--- config.mk ---
export PLATFORM = asap7
export DESIGN_NAME = wb_regfile
export DESIGN_NICKNAME = d
export VERILOG_FILES = /design/src/rtl/mips_defs.sv /design/src/rtl/wb_result_mux.sv /design/src/rtl/wb_regfile.sv
export SDC_FILE = /design/constraint.sdc
export NUM_CORES = 2
export LEC_CHECK = 0
export BUFFER_PORTS_ARGS = -buffer_cell BUFx2_ASAP7_75t_R
export CAP_MARGIN = 30
export CELL_PAD_IN_SITES_DETAIL_PLACEMENT = 0
export CELL_PAD_IN_SITES_GLOBAL_PLACEMENT = 1
export CORE_UTILIZATION = 30
export CORNER = TC
export DETAILED_ROUTE_END_ITERATION = 12
export PLACE_DENSITY_LB_ADDON = 0.3
export SYNTH_ARGS = -nofsm -noshare
export SYNTH_HDL_FRONTEND = slang
export SYNTH_SLANG_ARGS = --single-unit
--- constraint.sdc ---
# times in ps, capacitances in fF
create_clock -name clk -period 470 [get_ports clk]
set_input_delay 23.5 -clock clk [delete_from_list [all_inputs] [get_ports clk]]
set_output_delay 23.5 -clock clk [all_outputs]
set_load 10 [all_outputs]
--- src/rtl/mips_defs.sv ---
// Shared MIPS pipeline definitions: write-back select codes and the hard-wired zero register.
package mips_defs;

   localparam int NREG_DEF = 32;
   localparam int DW_DEF   = 32;

   typedef logic [3:0] memtoreg_t;

   localparam memtoreg_t MEMTOREG_ALU = 4'd0;
   localparam memtoreg_t MEMTOREG_MEM = 4'd1;
   localparam memtoreg_t MEMTOREG_PC8 = 4'd2;
   localparam logic [4:0] REG_ZERO    = 5'd0;

   function automatic logic is_reg_zero(input logic [4:0] addr);
      return (addr == REG_ZERO);
   endfunction

endpackage

--- src/rtl/wb_result_mux.sv ---
// W-stage result select: chooses the value committed to the register file.
// Unrecognised select codes fall back to the ALU result so the output is never X.
module wb_result_mux
   import mips_defs::*;
#(
   parameter int DW = 32
) (
   input  logic [3:0]    MemtoReg_W,
   input  logic [DW-1:0] ALUresult_W,
   input  logic [DW-1:0] MemOutput_W,
   input  logic [DW-1:0] PC8_W,
   output logic [DW-1:0] WD_W
);

   // select the write-back source
   always_comb begin
      WD_W = ALUresult_W;
      case (MemtoReg_W)
         MEMTOREG_ALU: WD_W = ALUresult_W;
         MEMTOREG_MEM: WD_W = MemOutput_W;
         MEMTOREG_PC8: WD_W = PC8_W;
         default:      WD_W = ALUresult_W;
      endcase
   end

endmodule

--- src/rtl/wb_regfile.sv ---
// Write-back stage register file with same-cycle W->D bypass and a commit counter.
// Optional macro GRF_TRACE_EN prints one trace line per committed register write.
module wb_regfile
   import mips_defs::*;
#(
   parameter int NREG = 32,
   parameter int DW   = 32
) (
   input  logic                    clk,
   input  logic                    reset,
   input  logic                    RegWrite_W,
   input  logic [3:0]              MemtoReg_W,
   input  logic [DW-1:0]           PC_W,
   input  logic [DW-1:0]           PC8_W,
   input  logic [DW-1:0]           ALUresult_W,
   input  logic [DW-1:0]           MemOutput_W,
   input  logic [$clog2(NREG)-1:0] Dst_W,
   input  logic [$clog2(NREG)-1:0] A1_D,
   input  logic [$clog2(NREG)-1:0] A2_D,
   output logic [DW-1:0]           RD1_D,
   output logic [DW-1:0]           RD2_D,
   output logic [DW-1:0]           WD_W,
   output logic [31:0]             wb_count
);

   localparam int AW = $clog2(NREG);

   logic [DW-1:0] regs_q [1:NREG-1];
   logic [DW-1:0] regs_d [1:NREG-1];
   logic [31:0]   wb_count_q;
   logic [31:0]   wb_count_d;
   logic          commit_s;

   wb_result_mux #(.DW(DW)) u_result_mux (
      .MemtoReg_W  (MemtoReg_W),
      .ALUresult_W (ALUresult_W),
      .MemOutput_W (MemOutput_W),
      .PC8_W       (PC8_W),
      .WD_W        (WD_W)
   );

   assign commit_s = RegWrite_W && (Dst_W != REG_ZERO);

   // next-state for the register array and commit counter
   always_comb begin
      regs_d     = regs_q;
      wb_count_d = wb_count_q;
      if (commit_s) begin
         regs_d[Dst_W] = WD_W;
         wb_count_d    = wb_count_q + 32'd1;
      end else begin
         wb_count_d = wb_count_q;
      end
   end

   // storage flops; reset clears everything asynchronously, dropping any pending write
   always_ff @(posedge clk or negedge reset) begin
      if (!reset) begin
         for (int i = 1; i < NREG; i++) begin
            regs_q[i] <= '0;
         end
         wb_count_q <= 32'd0;
      end else begin
         regs_q     <= regs_d;
         wb_count_q <= wb_count_d;
`ifdef GRF_TRACE_EN
         if (commit_s) begin
            $display("%d@%h: $%d <= %h", $time, PC_W, Dst_W, WD_W);
         end
`endif
      end
   end

   // read port 1: zero register, then W-stage bypass, then stored value; gated off in reset
   always_comb begin
      RD1_D = '0;
      if (!reset || is_reg_zero(A1_D)) begin
         RD1_D = '0;
      end else if (RegWrite_W && (Dst_W == A1_D)) begin
         RD1_D = WD_W;
      end else begin
         RD1_D = regs_q[A1_D];
      end
   end

   // read port 2: same priority as port 1
   always_comb begin
      RD2_D = '0;
      if (!reset || is_reg_zero(A2_D)) begin
         RD2_D = '0;
      end else if (RegWrite_W && (Dst_W == A2_D)) begin
         RD2_D = WD_W;
      end else begin
         RD2_D = regs_q[A2_D];
      end
   end

   assign wb_count = wb_count_q;

   // PC_W only feeds the trace; keep it referenced when tracing is compiled out
   logic unused_pc_s;
   assign unused_pc_s = ^{PC_W, AW[0]};

endmodule

# After elaboration in Yosys (flattened, before gate mapping)
# Index checks and enable logic that the tools add are counted.
# Widths: inputs -> output; s select.
[word_totals]
input_bits = 150
ff_bits = 1024
[op_classes]
bitwise_logic = 3
n_addsub = 1
reduce_logical = 10
n_lt_le_gt_ge = 4
eq_ne = 4
n_mux = 14
[ops]
columns = ["operator", "n"]
rows = [
  ["$bwmux 992", 1],
  ["$bmux 32 s5", 2],
  ["$mux 32", 9],
  ["$demux 32 s5", 1],
  ["$pmux 32 s2", 1],
  ["$add 32x1->32 const B", 1],
  ["$ge 6x6->1 const B", 3],
  ["$not 5->6", 3],
  ["$eq 5x5->1", 2],
  ["$logic_not 5->1", 2],
  ["$lt 6x1->1 const B", 1],
  ["$reduce_bool 5->1", 1],
  ["$eq 4x1->1 const B", 1],
  ["$eq 4x2->1 const B", 1],
  ["$logic_and 1x1->1", 4],
  ["$logic_or 1x1->1", 2],
  ["$logic_not 1->1", 1],
]

# Depth between registers and ports, before layout
[depth]
ltp_word = 6
mapped_depth = 11

# Modules after synthesis
# A second synthesis with hierarchy kept.
[unflattened]
hier_cells = 7213
hier_area_um2 = 946.082
[by_module_without_submodules]
columns = ["module", "area_each_um2", "cells_per_inst", "n_inst"]
rows = [
  ["wb_regfile", 936.546, 7134, 1],
  ["wb_result_mux", 9.535, 79, 1],
]

# Worst setup path before layout
# No wires, ideal clock.
[synth_path]
kind = "register -> register"
startpoint = "reg wb_count_q[5] (netlist: wb_count[5])"
endpoint = "reg wb_count_q[24] (netlist: wb_count[24])"
path_buffers = 0
period_less_slack_ps = 366.9
stages_incl_launch_ff = 7
setup_slack_ps = 103.1
t_arrival_ps = 340.8
required_time_ps = 443.9
cell_sequence = "DFFASRHQNx1 > OR5x1 > OR4x1 > OR4x1 > OR4x1 > OR5x1 > XNOR2x1"
[synth_via]
elab_chain_cells = 1
[synth_lines]
columns = ["element", "line", "rtl"]
rows = [
  ["start: declaration", "wb_regfile.sv:30", "logic [31:0] wb_count_q;"],
  ["start signal: assignment", "wb_regfile.sv:65", "wb_count_q <= wb_count_d;"],
  ["$add 32x1->32", "wb_regfile.sv:50", "wb_count_d = wb_count_q + 32'd1;"],
]
# Every way passes these cells.
# A chain may end at the register's enable or synchronous reset.

# Worst setup path in the final report
[layout_path]
startpoint = "in A2_D[0]"
endpoint = "out RD2_D[7]"
[layout_via]
elab_chain_cells = 6
word_cells_on_any_way = 10
cone_classes = "eq/ne (1); mux (5); bitwise (1); reduce/logical (3)"
[layout_lines]
columns = ["element", "line", "rtl"]
rows = [
  ["start: declaration", "wb_regfile.sv:19", "input logic [$clog2(NREG)-1:0] A2_D,"],
  ["$not 5->6 (not written as such)", "wb_regfile.sv:94", "RD2_D = regs_q[A2_D];"],
  ["$bmux 32 s5", "wb_regfile.sv:94", ""],
  ["$mux 32 (not written as such) (2 in series)", "wb_regfile.sv:94", ""],
  ["$mux 32", "wb_regfile.sv:91", "end else if (RegWrite_W && (Dst_W == A2_D)) begin"],
  ["$mux 32 *", "wb_regfile.sv:89", "if (!reset || is_reg_zero(A2_D)) begin"],
  ["end: declaration", "wb_regfile.sv:21", "output logic [DW-1:0] RD2_D,"],
]
# Every way passes the cells marked *; elsewhere a longest branch is shown, timed or not. The select of a mux whose other input is x is not followed.

==> out/results.env <==
DRTITER0DRC=2383
FINAL.SETUP.WORST_SLACK_PS=-15.75
CLOCK-SKEW-FINAL_PS=8.661
M3_USAGE=0.2535
FINAL_ROUTED_DRC_VIOLATION_TOTAL=0
TOP_LEVEL_PORTS=278
FINALMAXSLEWVIOLATIONS=0
TIMING.HOLD.WORST.CLASS='in -> reg'
YOSYS_REGISTER_BITS=1024
USE_M2=0.2861
REGISTER_AREA_SHARE_AFTER_SYNTHESIS=0.3981
NUMBER_OF_H_TREE_BRANCHING_LEVELS=3
TRITONCTS_NUM_SINKS=1024
HOLDPATHSTAGES=4
P_LEAK_nW=765.6
FLOORPLAN.INITIALDENSITY=0.3019
CTS_BUFFERS=67
GRT-OVFL-TOTAL=0
MAXIMUM_NUMBER_OF_PINS_ON_ONE_NET_BEFORE_GLOBAL_ROUTE_REPAIR=105
CRITICAL_PATH.ENDPOINT_TYPE='output port'
GR-MAX-USAGE-LAYER='M2'
SYNTHDISTINCTLIBCELLS=33
FINALNETCOUNT=8660
CLK_PIN_SLEW_WORST_PATHS_PS=15
TIMING.CRITICAL_PATH.ARRIVAL_PS=462
SETUP_REPAIR_AFTER_GLOBAL_ROUTING_MISSED_ITS_MARGIN='yes'
ANTENNA_CELLS_INSERTED=0
ROUTEDWLPERCELL_UM=4.052
GRT.TOTAL_USAGE=0.1231
SYNTHCELLS=7575
GP_CONGESTION=0.5943
DRT-VIAS-PER-INSTANCE=9.060
CAP_VIOLATIONS=0
HOLD_VIOL=0
NETLIST_AREA_SQ_UM=975.1
YOSYS_WARNINGS=1
MAXSLEWHEADROOM=0.001222
OUTCOME='finished, violations left'
POSTLAYOUTCELLAREA_SQ_UM=1080
P_PER_AREA_nW_PER_UM2=8874
POWER.SEQUENTIAL.FRACTION=0.378
VIOLATIONS_IN_THE_FINAL_REPORTS='negative setup slack'
GLOBALROUTEM4UTIL=0.04036
FINALPOWER_mW=9.587
CLOCK_TREE.BUFFER_DEPTH=3
ROUTED-VIA-COUNT=83284
CRIT_PATH_MAX_FANOUT=56
PWR-SHARE-COMB=0.340
SETUP_VIOL_COUNT_FINAL=5
GRT_PASS1_VIAS=68390
PORT-BUFFER-COUNT=245
SYN_TO_FINAL_GROWTH_PCT=10.80
FLOORPLAN.DIE.WIDTH_UM=59.01
SWITCHING_SHARE=0.3199
MAX-VDD-IR-DROP_uV=3959
ANTENNA_LEFT=0
CTS.ROOT.BUFFER_CELL='BUFx16f_ASAP7_75t_R'
WORST-SLEW-PIN-TRANSITION_PS=319.6
POWER_SWITCHING_mW=3.067
CLOCK_TREE_FROM_TRITONCTS='done'
CRIT_REQUIRED_PS=447
KIND_OF_START_POINT_OF_THE_CRITICAL_PATH='input port'
POSTPLACECELLAREA_SQ_UM=1042
POST_ROUTE_CELLS_DRIVE_ABOVE_1_SHARE=0.3356
RR_WORST_DEPTH=6
DRT-TOTAL-WL_UM=37250
CHIPHEIGHT_UM=59.01
DIE_AREA_SQ_UM=3482
SYN_AVG_CELL_AREA_SQ_UM=0.1287
P_CLK_FRAC=0.282
DP.FINAL_HPWL_UM=23280
DP_SLACK_PS=6.334
FIRSTDRTPASSITERS=7
FINALWORSTPATHREQUIREDPERIOD_PS=485.7
INTERNAL-POWER_mW=6.520
NUM_ROWS=210
GLOBAL_ROUTE_WIRE_LENGTH_BEFORE_REPAIR_UM=50330
CORE_AREA_SQ_UM=3230
TIMING.SETUP.CRITICAL_PATH_CLASS='in -> out'
MIN_PERIOD_OVER_PERIOD=1.034
CLOCK.FMAX_MHz=2059
WORSTSKEWPAIRLATENCY_PS=102
LAYOUT.FILLER_CELLS=15576
-- path summary, 6_finish.rpt --
| check | start | endpoint | slack, ps |
|---|---|---|---|
| setup / recovery | A2_D[0] | RD2_D[7] | -16 |
| hold / removal | MemOutput_W[13] | regs_q[973]$_DFFE_PN0P_ | 23 |
| setup reg to reg | wb_count[5]$_DFFE_PN0P_ | wb_count[24]$_DFFE_PN0P_ | 81 |
| hold reg to reg | regs_q[364]$_DFFE_PN0P_ | regs_q[364]$_DFFE_PN0P_ | 63 |
| max in group asynchronous | reset | regs_q[422]$_DFFE_PN0P_ | 131 |
| min in group asynchronous | reset | regs_q[630]$_DFFE_PN0P_ | 37 |
-- synthesized netlist by cell type --
library cell	number	area share
AO33x2_ASAP7_75t_R	2	0.00030
AOI211x1_ASAP7_75t_R	1	0.00018
DFFASRHQNx1_ASAP7_75t_R	1024	0.40
OAI22x1_ASAP7_75t_R	25	0.0037
AOI22x1_ASAP7_75t_R	4	0.00060
OA21x2_ASAP7_75t_R	1044	0.11
AOI21x1_ASAP7_75t_R	14	0.0017
NOR2x1_ASAP7_75t_R	80	0.0072
AND4x1_ASAP7_75t_R	35	0.0037
INVx1_ASAP7_75t_R	630	0.028
AO222x2_ASAP7_75t_R	2	0.00036
XOR2x2_ASAP7_75t_R	6	0.00099
OR5x1_ASAP7_75t_R	9	0.0011
OA211x2_ASAP7_75t_R	825	0.099
BUFx2_ASAP7_75t_R	799	0.060
XNOR2x1_ASAP7_75t_R	1	0.00018
AO21x1_ASAP7_75t_R	923	0.083
XNOR2x2_ASAP7_75t_R	29	0.0048
AO32x1_ASAP7_75t_R	29	0.0035
AOI221x1_ASAP7_75t_R	5	0.0010
OR2x2_ASAP7_75t_R	78	0.0070
OA33x2_ASAP7_75t_R	4	0.00060
OAI21x1_ASAP7_75t_R	19	0.0023
NOR3x1_ASAP7_75t_R	1	0.00016
NAND2x1_ASAP7_75t_R	1262	0.11
TIEHIx1_ASAP7_75t_R	1	0.000045
OR4x1_ASAP7_75t_R	19	0.0020
OR3x1_ASAP7_75t_R	391	0.035
BUFx3_ASAP7_75t_R	2	0.00018
AND3x1_ASAP7_75t_R	101	0.0091
AO221x1_ASAP7_75t_R	64	0.0096
AO22x1_ASAP7_75t_R	36	0.0048
AND2x2_ASAP7_75t_R	110	0.0099
-- registers in the layout, summed over array words and instances (netlist names) --
name / cells
wb_count: 32
regs_q: 992
-- layout make-up --
cell class,count,area (sq um),area share
multi-input cells,5119,500.9,0.4636
well taps,632,18.43,0.01706
inverters,630,27.96,0.02589
clock buffers,105,34.83,0.03224
clock inverters,14,1.925,0.001781
tie cells,1024,44.79,0.04146
repair buffers,644,63.34,0.05863
flip-flops and latches,1024,388.2,0.3593
-- critical path, stage by stage --
cell                 delay [ps]
BUFx8_ASAP7_75t_R            36
INVx11_ASAP7_75t_R           22
BUFx10_ASAP7_75t_R           35
OA211x2_ASAP7_75t_R          93
OR3x1_ASAP7_75t_R            34
AO21x1_ASAP7_75t_R           29
AND4x1_ASAP7_75t_R           22
AO21x1_ASAP7_75t_R           22
AO21x1_ASAP7_75t_R           28
BUFx4f_ASAP7_75t_R           30
-- layout by cell type, fill, tap and decap left out, types with 25 or more instances in the layout --
| master | instances |
|---|---|
| NAND2x1_ASAP7_75t_R | 1262 |
| OA21x2_ASAP7_75t_R | 1044 |
| DFFASRHQNx1_ASAP7_75t_R | 1024 |
| TIEHIx1_ASAP7_75t_R | 1024 |
| AO21x1_ASAP7_75t_R | 923 |
| OA211x2_ASAP7_75t_R | 825 |
| INVx1_ASAP7_75t_R | 620 |
| OR3x1_ASAP7_75t_R | 391 |
| BUFx2_ASAP7_75t_R | 264 |
| BUFx3_ASAP7_75t_R | 225 |
| BUFx6f_ASAP7_75t_R | 140 |
| AND2x2_ASAP7_75t_R | 110 |
| AND3x1_ASAP7_75t_R | 101 |
| NOR2x1_ASAP7_75t_R | 80 |
| OR2x2_ASAP7_75t_R | 78 |
| AO221x1_ASAP7_75t_R | 64 |
| BUFx24_ASAP7_75t_R | 60 |
| AO22x1_ASAP7_75t_R | 36 |
| AND4x1_ASAP7_75t_R | 35 |
| BUFx10_ASAP7_75t_R | 35 |
| AO32x1_ASAP7_75t_R | 29 |
| XNOR2x2_ASAP7_75t_R | 29 |
| OAI22x1_ASAP7_75t_R | 25 |
-- per-layer routing --
metal | vias up | share of wire | wire length (um)
M1 | 26921 | - | -
M2 | 49229 | 0.36 | 13470
M3 | 6670 | 0.49 | 18150
M4 | 450 | 0.13 | 4755
M5 | 14 | 0.022 | 835
M6 | 0 | 0.00094 | 35
M7 | - | 0 | 0
-- stage by stage --
| step | TNS [ps] | hold WS [ps] | util | std cells |
|---|---|---|---|---|
| floorplan | 0 | 2.337 | - | 8598 |
| global placement | 0 | 25.27 | 0.3225 | 9052 |
| detailed placement | 0 | 25.48 | 0.3225 | 9052 |
| CTS | 0 | 3.855 | 0.3344 | 9192 |
| global route | -0.2682 | 16.80 | 0.3344 | 9192 |
| finish | -33.13 | 22.82 | 0.3344 | 9192 |
-- power groups by stage --
| stage | clock network [mW] | logic [mW] | registers (mW) |
|---|---|---|---|
| 6_report | 2.70 | 3.26 | 3.62 |
| 5_1_grt | 2.79 | 3.39 | 3.66 |
| 4_1_cts | 2.71 | 3.23 | 3.62 |
| 3_5_place_dp | 0 | 3.21 | 3.67 |
| 3_3_place_gp | 0 | 3.19 | 3.67 |
| 2_1_floorplan | 0 | 2.75 | 3.62 |
-- cell families (layout without fill, tap and decap cells) --
family,count (synthesis),count (layout),synth area share
XOR/XNOR,36,36,0.005936
other,1,1024,0.00004486
flip-flops,1024,1024,0.3981
AND/OR/NAND/NOR,2086,2086,0.1883
AO/OA/AOI/OAI,2997,2997,0.3194
buffers and inverters,1431,1393,0.08818
-- what timing repair did --
| action | 4_1_cts | 5_1_grt |
|---|---|---|
| pin swaps | 0 | 8 |
| setup endpoints to repair | 1 | 10 |
| endpoints found under the hold margin | 323 | 0 |
| gates resized for setup | 0 | 10 |
| setup buffers | 1 | 0 |
| hold buffers | 20 | 0 |
(Power assumes the default switching activity.)
